--- src/rtl/uart_tx_arbiter_if.sv ---
// Handshake bundle between the requesters/transmitter and uart_tx_arbiter.
// Optional burst-hold input i_lock exists only when UART_ARB_LOCK_EN is defined.
interface uart_tx_arbiter_if #(
  parameter int unsigned NUM_REQ   = 4,
  parameter int unsigned DATA_BITS = 8
);
  logic [NUM_REQ-1:0]           i_req;
  logic [NUM_REQ*DATA_BITS-1:0] i_data;
  logic                         i_tx_done;
  logic                         o_tx_start;
  logic [DATA_BITS-1:0]         o_tx_data;
  logic [NUM_REQ-1:0]           o_grant;
  logic [NUM_REQ-1:0]           o_ack;
  logic                         o_timeout;
`ifdef UART_ARB_LOCK_EN
  logic [NUM_REQ-1:0]           i_lock;
`endif

  // Arbiter side
  modport slave (
`ifdef UART_ARB_LOCK_EN
    input  i_lock,
`endif
    input  i_req, i_data, i_tx_done,
    output o_tx_start, o_tx_data, o_grant, o_ack, o_timeout
  );

  // Requester / transmitter side
  modport master (
`ifdef UART_ARB_LOCK_EN
    output i_lock,
`endif
    output i_req, i_data, i_tx_done,
    input  o_tx_start, o_tx_data, o_grant, o_ack, o_timeout
  );
endinterface

--- src/rtl/uart_tx_arbiter.sv ---
// Round-robin arbiter sharing one UART transmitter among NUM_REQ requesters.
// Optional feature macro UART_ARB_LOCK_EN: a locked winner may chain frames
// straight from WAIT_DONE back to START without releasing the grant.
module uart_tx_arbiter #(
  parameter int unsigned NUM_REQ        = 4,
  parameter int unsigned DATA_BITS      = 8,
  parameter int unsigned TIMEOUT_CYCLES = 40_000
) (
  input logic              i_Clk,
  input logic              i_Rst,
  uart_tx_arbiter_if.slave bus
);
  localparam int unsigned IDX_W = $clog2(NUM_REQ);

  typedef enum logic [1:0] {IDLE, START, WAIT_DONE} state_t;

  state_t               state_q, state_d;
  logic [IDX_W-1:0]     ptr_q, ptr_d;
  logic [IDX_W-1:0]     win_q, win_d;
  logic [NUM_REQ-1:0]   grant_q, grant_d;
  logic [NUM_REQ-1:0]   ack_q, ack_d;
  logic                 start_q, start_d;
  logic [DATA_BITS-1:0] data_q, data_d;
  logic                 tout_q, tout_d;
  logic [31:0]          cnt_q, cnt_d;

  logic                 rr_found_c;
  logic [IDX_W-1:0]     rr_idx_c;
  int unsigned          cand_c;
  logic                 hold_c;

  function automatic logic [DATA_BITS-1:0] sel_data(
    input logic [IDX_W-1:0]           idx,
    input logic [NUM_REQ*DATA_BITS-1:0] d
  );
    sel_data = '0;
    for (int n = 0; n < NUM_REQ; n++) begin
      if (idx == IDX_W'(n)) sel_data = d[n*DATA_BITS +: DATA_BITS];
    end
  endfunction

  // Round-robin search starting just after the last winner
  always_comb begin
    rr_found_c = 1'b0;
    rr_idx_c   = '0;
    cand_c     = 0;
    for (int unsigned i = 1; i <= NUM_REQ; i++) begin
      cand_c = (32'(ptr_q) + i) % NUM_REQ;
      if (!rr_found_c && bus.i_req[IDX_W'(cand_c)]) begin
        rr_found_c = 1'b1;
        rr_idx_c   = IDX_W'(cand_c);
      end
    end
  end

  // Burst hold: current winner keeps the transmitter for another frame
  always_comb begin
`ifdef UART_ARB_LOCK_EN
    hold_c = bus.i_lock[win_q] & bus.i_req[win_q];
`else
    hold_c = 1'b0;
`endif
  end

  // Next-state and registered-output computation
  always_comb begin
    state_d = state_q;
    ptr_d   = ptr_q;
    win_d   = win_q;
    grant_d = grant_q;
    ack_d   = '0;
    start_d = 1'b0;
    data_d  = data_q;
    tout_d  = tout_q;
    cnt_d   = cnt_q;
    case (state_q)
      IDLE: begin
        if (rr_found_c) begin
          win_d   = rr_idx_c;
          grant_d = NUM_REQ'(1) << rr_idx_c;
          data_d  = sel_data(rr_idx_c, bus.i_data);
          state_d = START;
        end
      end
      START: begin
        start_d = 1'b1;
        ack_d   = grant_q;
        cnt_d   = '0;
        state_d = WAIT_DONE;
      end
      WAIT_DONE: begin
        if (bus.i_tx_done) begin
          if (hold_c) begin
            data_d  = sel_data(win_q, bus.i_data);
            state_d = START;
          end else begin
            ptr_d   = win_q;
            grant_d = '0;
            state_d = IDLE;
          end
        end else if (cnt_q >= 32'(TIMEOUT_CYCLES - 1)) begin
          tout_d  = 1'b1;
          ptr_d   = win_q;
          grant_d = '0;
          state_d = IDLE;
        end else if (cnt_q != '1) begin
          cnt_d = cnt_q + 32'd1;
        end
      end
      default: state_d = IDLE;
    endcase
  end

  // State and output registers with synchronous reset
  always_ff @(posedge i_Clk) begin
    if (i_Rst) begin
      state_q <= IDLE;
      ptr_q   <= IDX_W'(NUM_REQ - 1);
      win_q   <= '0;
      grant_q <= '0;
      ack_q   <= '0;
      start_q <= 1'b0;
      data_q  <= '0;
      tout_q  <= 1'b0;
      cnt_q   <= '0;
    end else begin
      state_q <= state_d;
      ptr_q   <= ptr_d;
      win_q   <= win_d;
      grant_q <= grant_d;
      ack_q   <= ack_d;
      start_q <= start_d;
      data_q  <= data_d;
      tout_q  <= tout_d;
      cnt_q   <= cnt_d;
    end
  end

  assign bus.o_tx_start = start_q;
  assign bus.o_tx_data  = data_q;
  assign bus.o_grant    = grant_q;
  assign bus.o_ack      = ack_q;
  assign bus.o_timeout  = tout_q;
endmodule

--- src/flat_wrapper.sv ---
// flat-port wrapper written by rule: the top's interface ports become plain ports
module uart_tx_arbiter_flat 
#(
  parameter int unsigned NUM_REQ        = 4,
  parameter int unsigned DATA_BITS      = 8,
  parameter int unsigned TIMEOUT_CYCLES = 40_000
)
  (i_Clk, i_Rst, bus_i_req, bus_i_data, bus_i_tx_done, bus_o_tx_start, bus_o_tx_data, bus_o_grant, bus_o_ack, bus_o_timeout);
  uart_tx_arbiter_if #(.NUM_REQ(NUM_REQ), .DATA_BITS(DATA_BITS)) bus_i ();
  input logic i_Clk;
  input logic i_Rst;
  input wire logic [$bits(bus_i.i_req)-1:0] bus_i_req;
  input wire logic [$bits(bus_i.i_data)-1:0] bus_i_data;
  input wire logic [$bits(bus_i.i_tx_done)-1:0] bus_i_tx_done;
  output wire logic [$bits(bus_i.o_tx_start)-1:0] bus_o_tx_start;
  output wire logic [$bits(bus_i.o_tx_data)-1:0] bus_o_tx_data;
  output wire logic [$bits(bus_i.o_grant)-1:0] bus_o_grant;
  output wire logic [$bits(bus_i.o_ack)-1:0] bus_o_ack;
  output wire logic [$bits(bus_i.o_timeout)-1:0] bus_o_timeout;
  assign bus_i.i_req = bus_i_req;
  assign bus_i.i_data = bus_i_data;
  assign bus_i.i_tx_done = bus_i_tx_done;
  assign bus_o_tx_start = bus_i.o_tx_start;
  assign bus_o_tx_data = bus_i.o_tx_data;
  assign bus_o_grant = bus_i.o_grant;
  assign bus_o_ack = bus_i.o_ack;
  assign bus_o_timeout = bus_i.o_timeout;
  uart_tx_arbiter #(.NUM_REQ(NUM_REQ), .DATA_BITS(DATA_BITS), .TIMEOUT_CYCLES(TIMEOUT_CYCLES)) u_core (.i_Clk(i_Clk), .i_Rst(i_Rst), .bus(bus_i));
endmodule
--- config.mk ---
export PLATFORM = asap7
export DESIGN_NAME = uart_tx_arbiter_flat
export DESIGN_NICKNAME = d
export VERILOG_FILES = /design/src/rtl/uart_tx_arbiter_if.sv /design/src/rtl/uart_tx_arbiter.sv /design/src/flat_wrapper.sv
export SDC_FILE = /design/constraint.sdc
export NUM_CORES = 1
export LEC_CHECK = 0
export BUFFER_PORTS_ARGS = -buffer_cell BUFx2_ASAP7_75t_R
export CORE_ASPECT_RATIO = 0.5
export CORE_UTILIZATION = 25
export CORNER = WC
export DETAILED_ROUTE_END_ITERATION = 8
export MAX_ROUTING_LAYER = M5
export PLACE_DENSITY = 0.53
export SKIP_CTS_REPAIR_TIMING = 1
export SYNTH_ARGS = -nofsm -noshare
export SYNTH_HDL_FRONTEND = slang
export SYNTH_SLANG_ARGS = --single-unit
export TNS_END_PERCENT = 20
--- constraint.sdc ---
# times in ps, capacitances in fF
create_clock -name i_Clk -period 470 [get_ports i_Clk]
set_clock_uncertainty 10 [all_clocks]
set_input_delay 94 -clock i_Clk [delete_from_list [all_inputs] [get_ports i_Clk]]
set_output_delay 94 -clock i_Clk [all_outputs]
set_load 1 [all_outputs]
--- asap7_excerpts/config.mk ---
# Some lines of asap7/config.mk
# The design's config.mk overrides what is set with ?=.
export DONT_USE_CELLS          = *x1p*_ASAP7* *xp*_ASAP7*
export DONT_USE_CELLS          += SDF* ICG*
export IO_PLACER_H             ?= M4
export IO_PLACER_V             ?= M5
export MIN_ROUTING_LAYER       ?= M2
export MIN_CLK_ROUTING_LAYER   ?= M4
export MAX_ROUTING_LAYER       ?= M7
--- asap7_excerpts/tech.lef ---
# Some lines of asap7/lef/asap7_tech_1x_201209.lef
LAYER M2
  TYPE ROUTING ;
  DIRECTION HORIZONTAL ;
  WIDTH 0.018 ;
  PITCH 0.045 0.036 ;
END M2
LAYER M3
  TYPE ROUTING ;
  DIRECTION VERTICAL ;
  PITCH 0.036 ;
  WIDTH 0.018 ;
END M3
LAYER M4
  TYPE ROUTING ;
  DIRECTION HORIZONTAL ;
  PITCH 0.048 ;
  WIDTH 0.024 ;
END M4
LAYER M5
  TYPE ROUTING ;
  DIRECTION VERTICAL ;
  PITCH 0.048 ;
  WIDTH 0.024 ;
END M5
LAYER M6
  TYPE ROUTING ;
  DIRECTION HORIZONTAL ;
  PITCH 0.064 ;
  WIDTH 0.032 ;
END M6
LAYER M7
  TYPE ROUTING ;
  DIRECTION VERTICAL ;
  PITCH 0.064 ;
  WIDTH 0.032 ;
  TYPE ROUTING ;
  DIRECTION VERTICAL ;
END M7
# Some lines of asap7/lef/asap7sc7p5t_28_R_1x_220121a.lef
SITE asap7sc7p5t
  CLASS CORE ;
  SIZE 0.054 BY 0.270 ;
END asap7sc7p5t
--- asap7_excerpts/setRC.tcl ---
# Some lines of asap7/setRC.tcl
# Resistance in kohm and capacitance in fF, per um of wire. Final timing uses extracted values instead.
set_layer_rc -layer M2 -resistance 4.62311E-02 -capacitance 1.84542E-01
set_layer_rc -layer M3 -resistance 3.63251E-02 -capacitance 1.53955E-01
set_layer_rc -layer M4 -resistance 2.03083E-02 -capacitance 1.89434E-01
set_layer_rc -layer M5 -resistance 1.93005E-02 -capacitance 1.71593E-01
set_layer_rc -layer M6 -resistance 1.18619E-02 -capacitance 1.76146E-01
set_layer_rc -layer M7 -resistance 1.25311E-02 -capacitance 1.47030E-01
set_wire_rc -signal -resistance 3.23151E-02 -capacitance 1.73323E-01
set_wire_rc -clock -resistance 5.13971E-02 -capacitance 1.44549E-01
--- asap7_excerpts/cells.lib ---
/* An excerpt, not the whole library; the values are those that the flow read. It holds, for a
   selection of cell families, the type with the most total area after synthesis. It also covers
   part of the worst setup path after synthesis. Some of that path's arcs have their delay table,
   with only the index points near the path's slews and loads. The other tables are samples, cut to
   their first index points. All files have the units and conditions of the first. Everything else
   is left out. */
/* asap7/lib/NLDM/asap7sc7p5t_AO_RVT_SS_nldm_211120.lib.gz */
library (asap7sc7p5t_AO_RVT_SS_nldm_211120) {
  delay_model : table_lookup;
  capacitive_load_unit (1,ff);
  leakage_power_unit : "1pW";
  time_unit : "1ps";
  voltage_unit : "1V";
  nom_temperature : 100;
  nom_voltage : 0.63;
  operating_conditions (PVT_0P63V_100C) {
    process : 1;
    temperature : 100;
    voltage : 0.63;
  }
  lu_table_template (delay_template_7x7_x1) {
    variable_1 : input_net_transition;
    variable_2 : total_output_net_capacitance;
  }
  cell (AOI21x1_ASAP7_75t_R) {
    area : 0.11664;
    pin (Y) {
      direction : output;
      function : "(!A1 * !B) + (!A2 * !B)";
      max_capacitance : 23.04;
      timing () {
        related_pin : "A2";
        timing_sense : negative_unate;
        timing_type : combinational;
        cell_rise (delay_template_7x7_x1) {
          index_1 ("20, 40, 80");
          index_2 ("0.36, 0.72");
          values ( \
            "16.424, 18.8221", \
            "19.9613, 22.8421", \
            "24.6821, 28.2825" \
          );
        }
      }
    }
    pin (A1) {
      direction : input;
      capacitance : 1.02945;
      rise_capacitance : 1.02081;
      fall_capacitance : 1.02945;
    }
    pin (A2) {
      direction : input;
      capacitance : 0.885352;
      rise_capacitance : 0.885352;
      fall_capacitance : 0.883103;
    }
    pin (B) {
      direction : input;
      capacitance : 1.06635;
      rise_capacitance : 1.06635;
      fall_capacitance : 1.06424;
    }
  }
}
/* asap7/lib/NLDM/asap7sc7p5t_SEQ_RVT_SS_nldm_220123.lib */
library (asap7sc7p5t_SEQ_RVT_SS_nldm_220123) {
  lu_table_template (delay_template_7x7) {
    variable_1 : input_net_transition;
    variable_2 : total_output_net_capacitance;
  }
  power_lut_template (passive_power_template_7x1) {
    variable_1 : input_transition_time;
  }
  cell (DFFHQNx1_ASAP7_75t_R) {
    area : 0.2916;
    leakage_power () {
      value : 3148.24;
    }
    pin (QN) {
      direction : output;
      function : "IQN";
      max_capacitance : 46.08;
      timing () {
        related_pin : "CLK";
        timing_sense : non_unate;
        timing_type : rising_edge;
        cell_fall (delay_template_7x7) {
          index_1 ("5, 10");
          index_2 ("2.88, 5.76, 11.52");
          values ( \
            "90.3294, 109.369, 140.568", \
            "92.1511, 111.196, 142.39" \
          );
        }
      }
    }
    pin (CLK) {
      direction : input;
      capacitance : 0.446638;
      rise_capacitance : 0.446567;
      fall_capacitance : 0.446638;
      internal_power () {
        when : "(!D * !QN)";
        fall_power (passive_power_template_7x1) {
          index_1 ("5, 10");
          values ( \
            "0.451302, 0.449199" \
          );
        }
      }
    }
    pin (D) {
      direction : input;
      capacitance : 0.524726;
      rise_capacitance : 0.524726;
      fall_capacitance : 0.518657;
    }
    ff (IQN,IQNN) {
      clocked_on : "CLK";
      next_state : "!D";
    }
  }
}
/* asap7/lib/NLDM/asap7sc7p5t_SIMPLE_RVT_SS_nldm_211120.lib.gz */
library (asap7sc7p5t_SIMPLE_RVT_SS_nldm_211120) {
  lu_table_template (delay_template_7x7_x1) {
    variable_1 : input_net_transition;
    variable_2 : total_output_net_capacitance;
  }
  cell (AND2x2_ASAP7_75t_R) {
    area : 0.08748;
    leakage_power () {
      value : 2258.46;
    }
    pin (Y) {
      direction : output;
      function : "(A * B)";
      max_capacitance : 92.16;
    }
    pin (A) {
      direction : input;
      capacitance : 0.447496;
      rise_capacitance : 0.447496;
      fall_capacitance : 0.437154;
    }
    pin (B) {
      direction : input;
      capacitance : 0.490388;
      rise_capacitance : 0.489888;
      fall_capacitance : 0.490388;
    }
  }
  cell (NOR2x1_ASAP7_75t_R) {
    area : 0.08748;
    leakage_power () {
      value : 1352.53;
    }
    pin (Y) {
      direction : output;
      function : "(!A * !B)";
      max_capacitance : 46.08;
    }
    pin (A) {
      direction : input;
      capacitance : 0.940205;
      rise_capacitance : 0.913092;
      fall_capacitance : 0.940205;
    }
    pin (B) {
      direction : input;
      capacitance : 0.955654;
      rise_capacitance : 0.955654;
      fall_capacitance : 0.953931;
    }
  }
  cell (OR4x1_ASAP7_75t_R) {
    area : 0.10206;
    pin (Y) {
      direction : output;
      function : "(A) + (B) + (C) + (D)";
      max_capacitance : 46.08;
      timing () {
        related_pin : "C";
        timing_sense : positive_unate;
        timing_type : combinational;
        cell_fall (delay_template_7x7_x1) {
          index_1 ("20, 40, 80");
          index_2 ("0.72, 1.44, 2.88");
          values ( \
            "58.7006, 65.0076, 75.1061", \
            "62.1578, 68.4598, 78.5703", \
            "68.5641, 74.97, 85.1382" \
          );
        }
      }
      timing () {
        related_pin : "D";
        timing_sense : positive_unate;
        timing_type : combinational;
        cell_fall (delay_template_7x7_x1) {
          index_1 ("20, 40");
          index_2 ("0.72, 1.44, 2.88");
          values ( \
            "59.705, 66.0229, 76.118", \
            "62.8918, 69.2171, 79.3043" \
          );
        }
      }
    }
    pin (A) {
      direction : input;
      capacitance : 0.553988;
      rise_capacitance : 0.553988;
      fall_capacitance : 0.55117;
    }
    pin (B) {
      direction : input;
      capacitance : 0.50988;
      rise_capacitance : 0.503481;
      fall_capacitance : 0.50988;
    }
    pin (C) {
      direction : input;
      capacitance : 0.505853;
      rise_capacitance : 0.497947;
      fall_capacitance : 0.505853;
    }
    pin (D) {
      direction : input;
      capacitance : 0.524946;
      rise_capacitance : 0.515291;
      fall_capacitance : 0.524946;
    }
  }
  cell (OR5x2_ASAP7_75t_R) {
    area : 0.13122;
    pin (Y) {
      direction : output;
      function : "(A) + (B) + (C) + (D) + (E)";
      max_capacitance : 92.16;
      timing () {
        related_pin : "A";
        timing_sense : positive_unate;
        timing_type : combinational;
        cell_fall (delay_template_7x7_x1) {
          index_1 ("20, 40, 80, 160");
          index_2 ("1.44, 2.88, 5.76, 11.52");
          values ( \
            "77.0327, 85.1928, 97.7603, 117.646", \
            "81.0107, 89.154, 101.778, 121.544", \
            "90.7668, 98.7626, 111.295, 131.088", \
            "108.451, 116.708, 129.499, 149.549" \
          );
        }
      }
    }
    pin (A) {
      direction : input;
      capacitance : 0.482378;
      rise_capacitance : 0.482378;
      fall_capacitance : 0.475361;
    }
    pin (B) {
      direction : input;
      capacitance : 0.432073;
      rise_capacitance : 0.428502;
      fall_capacitance : 0.432073;
    }
    pin (C) {
      direction : input;
      capacitance : 0.430421;
      rise_capacitance : 0.424835;
      fall_capacitance : 0.430421;
    }
    pin (D) {
      direction : input;
      capacitance : 0.432765;
      rise_capacitance : 0.425255;
      fall_capacitance : 0.432765;
    }
    pin (E) {
      direction : input;
      capacitance : 0.470521;
      rise_capacitance : 0.460639;
      fall_capacitance : 0.470521;
    }
  }
}
Cells and area after synthesis, for the excerpt's cell types.
Cells by type: DFFHQNx1 (number 56, area 16.330 um2); NOR2x1 (number 25, area 2.187 um2); AND2x2 (number 22, area 1.925 um2); AOI21x1 (number 9, area 1.050 um2); OR4x1 (number 7, area 0.714 um2); OR5x2 (number 1, area 0.131 um2); other types (24) (number 190, area 17.875 um2); total (number 310, area 40.212 um2).

Worst setup path after synthesis, arc by arc. No wires, ideal clock.

Kind: flip-flop to flip-flop. Launch clock arrival: 0.0 ps.

Arcs: DFFHQNx1 (arc CLK -> QN, edge in and out rise -> fall, input slew 0.0 ps, load 3.85 fF, arc delay 94.9 ps, output arrival 94.9 ps); OR5x2 (arc A -> Y, edge in and out fall -> fall, input slew 64.0 ps, load 2.94 fF, arc delay 95.2 ps, output arrival 190.1 ps); OR3x2 (arc C -> Y, edge in and out fall -> fall, input slew 41.7 ps, load 4.00 fF, arc delay 71.7 ps, output arrival 261.8 ps); OR3x1 (arc C -> Y, edge in and out fall -> fall, input slew 36.6 ps, load 2.04 fF, arc delay 58.6 ps, output arrival 320.4 ps); OR4x1 (arc C -> Y, edge in and out fall -> fall, input slew 32.0 ps, load 1.03 fF, arc delay 63.5 ps, output arrival 383.9 ps); OR4x1 (arc D -> Y, edge in and out fall -> fall, input slew 25.9 ps, load 0.88 fF, arc delay 62.1 ps, output arrival 446.0 ps); AOI21x1 (arc A2 -> Y, edge in and out fall -> rise, input slew 25.1 ps, load 0.52 fF, arc delay 18.5 ps, output arrival 464.5 ps).

Arrival time: 464.5 ps. Data required time: 430.1 ps. Path slack: -34.4 ps.

==> flow_summary_export.csv <==
group,metric,value,unit
run_status,run_status,"finished, violations left",
synth,synth_cells,310,
clocking,clock_path_buffers,2,
synth,synth_xor_xnor_area_share,0,%
place,place.gp.congestion,0.587,
worst_setup_path,timing.critical_path.fanout_max,4,
synth,ys_types,30,
pwr,worst_ir_drop_vdd,1320,uV
worst_setup_path,path_class,"reg -> reg",
floorplan,floorplan.die.width,19.9,um
synth,synthAdderAreaFrac,0,%
timing,final.min_clock_period,476,ps
route,via_per_inst,6.35,
synth,share_of_the_synthesized_area_in_the_top_cell_type,40.6,%
layout,design_area,48.7,um2
pwr,power.share.sequential,48.6,%
pwr,share_clk_of_total_power,30.0,%
run_status,failed_checks,"setup timing",
route,postRouteAntennaNets,0,
pwr,power.share.combinational,21.4,%
timing,finalSetupViolCount,5,
synth,syn-mean-instance-area,0.130,um2
layout,finalNetCount,426,
layout,synthToLayoutAreaGrowth,21.0,%
layout,layout_common_cells,"BUFx2, DFFHQNx1, INVx1, NOR2x1",
route,wire_length_after_detailed_routing,795,um
synth,synth_compound_gate_area_share,26.1,%
worst_setup_path,worst-endpoint-required,524,ps
place,postPlaceCellArea,46.9,um2
pwr,sw_frac_of_total,26.7,%
clocking,cts_tree,"done",
worst_setup_path,crit_chain,"OR5x2, OR3x2, OR3x1, OR4x1, OR4x1, AOI21x1",
synth,postSynthRegisterBits,56,
floorplan,design.portCount,57,
worst_hold_path,hp-class,"in -> reg",
synth,syn_nets,349,
worst_setup_path,critPathSlowestCell,"OR5x2",
timing,layout_setup_ws,-6.14,ps
worst_setup_path,worstPathArrival,530,ps
timing,rsz0062_at_grt,"yes",
synth,ys_seq_area_share,40.6,%
layout,fin_cells,452,
synth,synth.top_cells.by_area,"DFFHQNx1, NOR2x1, AND2x2",
timing,final.hold.worst_slack,18.8,ps
clocking,numClockSinks,56,
route,drc,0,
layout,finalCoreUtilization,31.5,%
layout,antennaDiodeCount,0,
timing,slew_headroom,55.0,%
synth,simple_gate_share_of_the_synthesized_area,22.9,%
pwr,total_power,0.246,mW
global_routing,grt_pass1_wl,1.30,mm
clocking,cts_root_buffer,"BUFx4",
place,place_hpwl,616,um
floorplan,floorplan.die.height,11.0,um
place,buffer_ports.inserted,56,
route,first_drt_pass_iteration_count,3,
route,routed_wire_length_per_instance,1.76,um
route,drt_iter0_drc,84,
global_routing,grt_start_max_net_pins,23,
synth,main_combinational_cell_family_by_area_after_synthesis,"compound AO/OA/AOI/OAI gates",
timing,worst-slew-pin-transition,144,ps
pwr,cellInternalPower,0.180,mW
synth,syn-cell-area,40.2,um2
synth,ys.warnings.count,1,
worst_setup_path,crit_path_start_kind,"flop",
clocking,htree_num_levels,2,
floorplan,fp_rows,32,
timing,final.setup.tns,-24.3,ps
timing,min_period_over_period,101,%
job,cap_violations,0,
clocking,clkTransAtPathRegs,51,ps
route,via_count,2871,
synth,yosys.area.top_type,"DFFHQNx1",
floorplan,core_area,154,um2
worst_setup_path,critical-path-top-cell-by-count,"OR4x1",
timing,maxSlewViolCount,0,
floorplan,initial_util,26.0,%
floorplan,fp.dieArea,219,um2
pwr,p_switching,0.0655,mW
timing,maxClockFrequency,2.10,GHz
pwr,power_leakage,598,nW
worst_setup_path,endpoint_kind,"flop",
place,place_ws,-5.77,ps
layout,most_common_cell_after_layout_fill_and_taps_aside,"BUFx2",
worst_setup_path,critical_path.max_stage_delay,96,ps
timing,timing_hold_violations_final,0,
pwr,powerDensity,5050,nW/um2
clocking,worstSkewPairLatency,89,ps
clocking,cts_buffers,5,
global_routing,track_usage,5.95,%
place,placed_cells,442,
global_routing,global_route.overflow_total,0,
layout,drive_above_1_share,44.6,%
global_routing,first_global_vias,2771,
==> power groups by stage <==
stage | sequential [mW] | combinational [mW] | clock, mW
3_3_place_gp | 0.124 | 0.0533 | 0
6_report | 0.119 | 0.0526 | 0.0737
2_1_floorplan | 0.125 | 0.0418 | 0
3_5_place_dp | 0.124 | 0.0532 | 0
5_1_grt | 0.120 | 0.0559 | 0.0784
4_1_cts | 0.120 | 0.0533 | 0.0753
==> layer usage <==
metal  routed length (um)  vias up  track usage [%]
M1                      -     1225                -
M2                    372     1508             11.0
M3                    350      113             8.45
M4                     56       25             1.82
M5                     16        0             1.03
M6                      0        0                -
M7                      0        -                -
==> flip-flops by register name, summed over array words and instances, names as in the netlist <==
signal,flops
u_core.cnt_q,32
u_core.bus.o_tx_data,8
u_core.bus.o_ack,4
u_core.bus.o_grant,4
u_core.ptr_q,2
u_core.state_q,2
u_core.win_q,2
u_core.bus.o_timeout,1
u_core.bus.o_tx_start,1
==> worst max-delay path: cells and delay by family, from the launching register on <==
| kind | cells | cell delay (ps) |
|---|---|---|
| AO/OA/AOI/OAI | 1 | 19 |
| flip-flops | 1 | 90 |
| AND/OR/NAND/NOR | 5 | 332 |
==> final cells by class <==
class / count / area, um2
Fill cell: 722 / 106
Tap cell: 64 / 1.87
Timing Repair Buffer: 99 / 7.60
Inverter: 36 / 1.57
Clock buffer: 6 / 0.948
Multi-Input combinational cell: 189 / 19.9
Clock inverter: 2 / 0.452
Sequential cell: 56 / 16.3
==> cell families after synthesis <==
family,count (synthesis)
DFF,56
buffers and inverters,65
AOI/OAI and AO/OA,90
and+or+nand+nor,99
==> cell usage after synthesis, drive strengths merged <==
master	number
AND5	2
OR3	11
NAND2	7
AOI211	7
NOR2	25
AND2	22
OA211	14
AOI21	9
NAND3	1
INV	36
OR2	6
NOR3	1
AND4	5
AND3	8
DFFHQN	56
AO32	6
AO21	22
OR5	3
BUF	29
OA21	18
OR4	8
OA31	2
AO221	10
OAI21	2
==> worst paths after layout <==
kind                                       from                                 to  slack [ps]  cells after the start
max                u_core.cnt_q[1]$_SDFFE_PP0P_      u_core.cnt_q[27]$_SDFFE_PP0P_          -6                      6
min                                       i_Rst  u_core.bus.o_timeout$_SDFFE_PP0P_          19                      2
max reg2reg        u_core.cnt_q[1]$_SDFFE_PP0P_      u_core.cnt_q[27]$_SDFFE_PP0P_          -6                      6
min reg2reg  u_core.bus.o_grant[1]$_SDFFE_PP0P_     u_core.bus.o_ack[1]$_SDFF_PP0_          69                      1
Note: power is estimated with default switching activity, not from simulation.
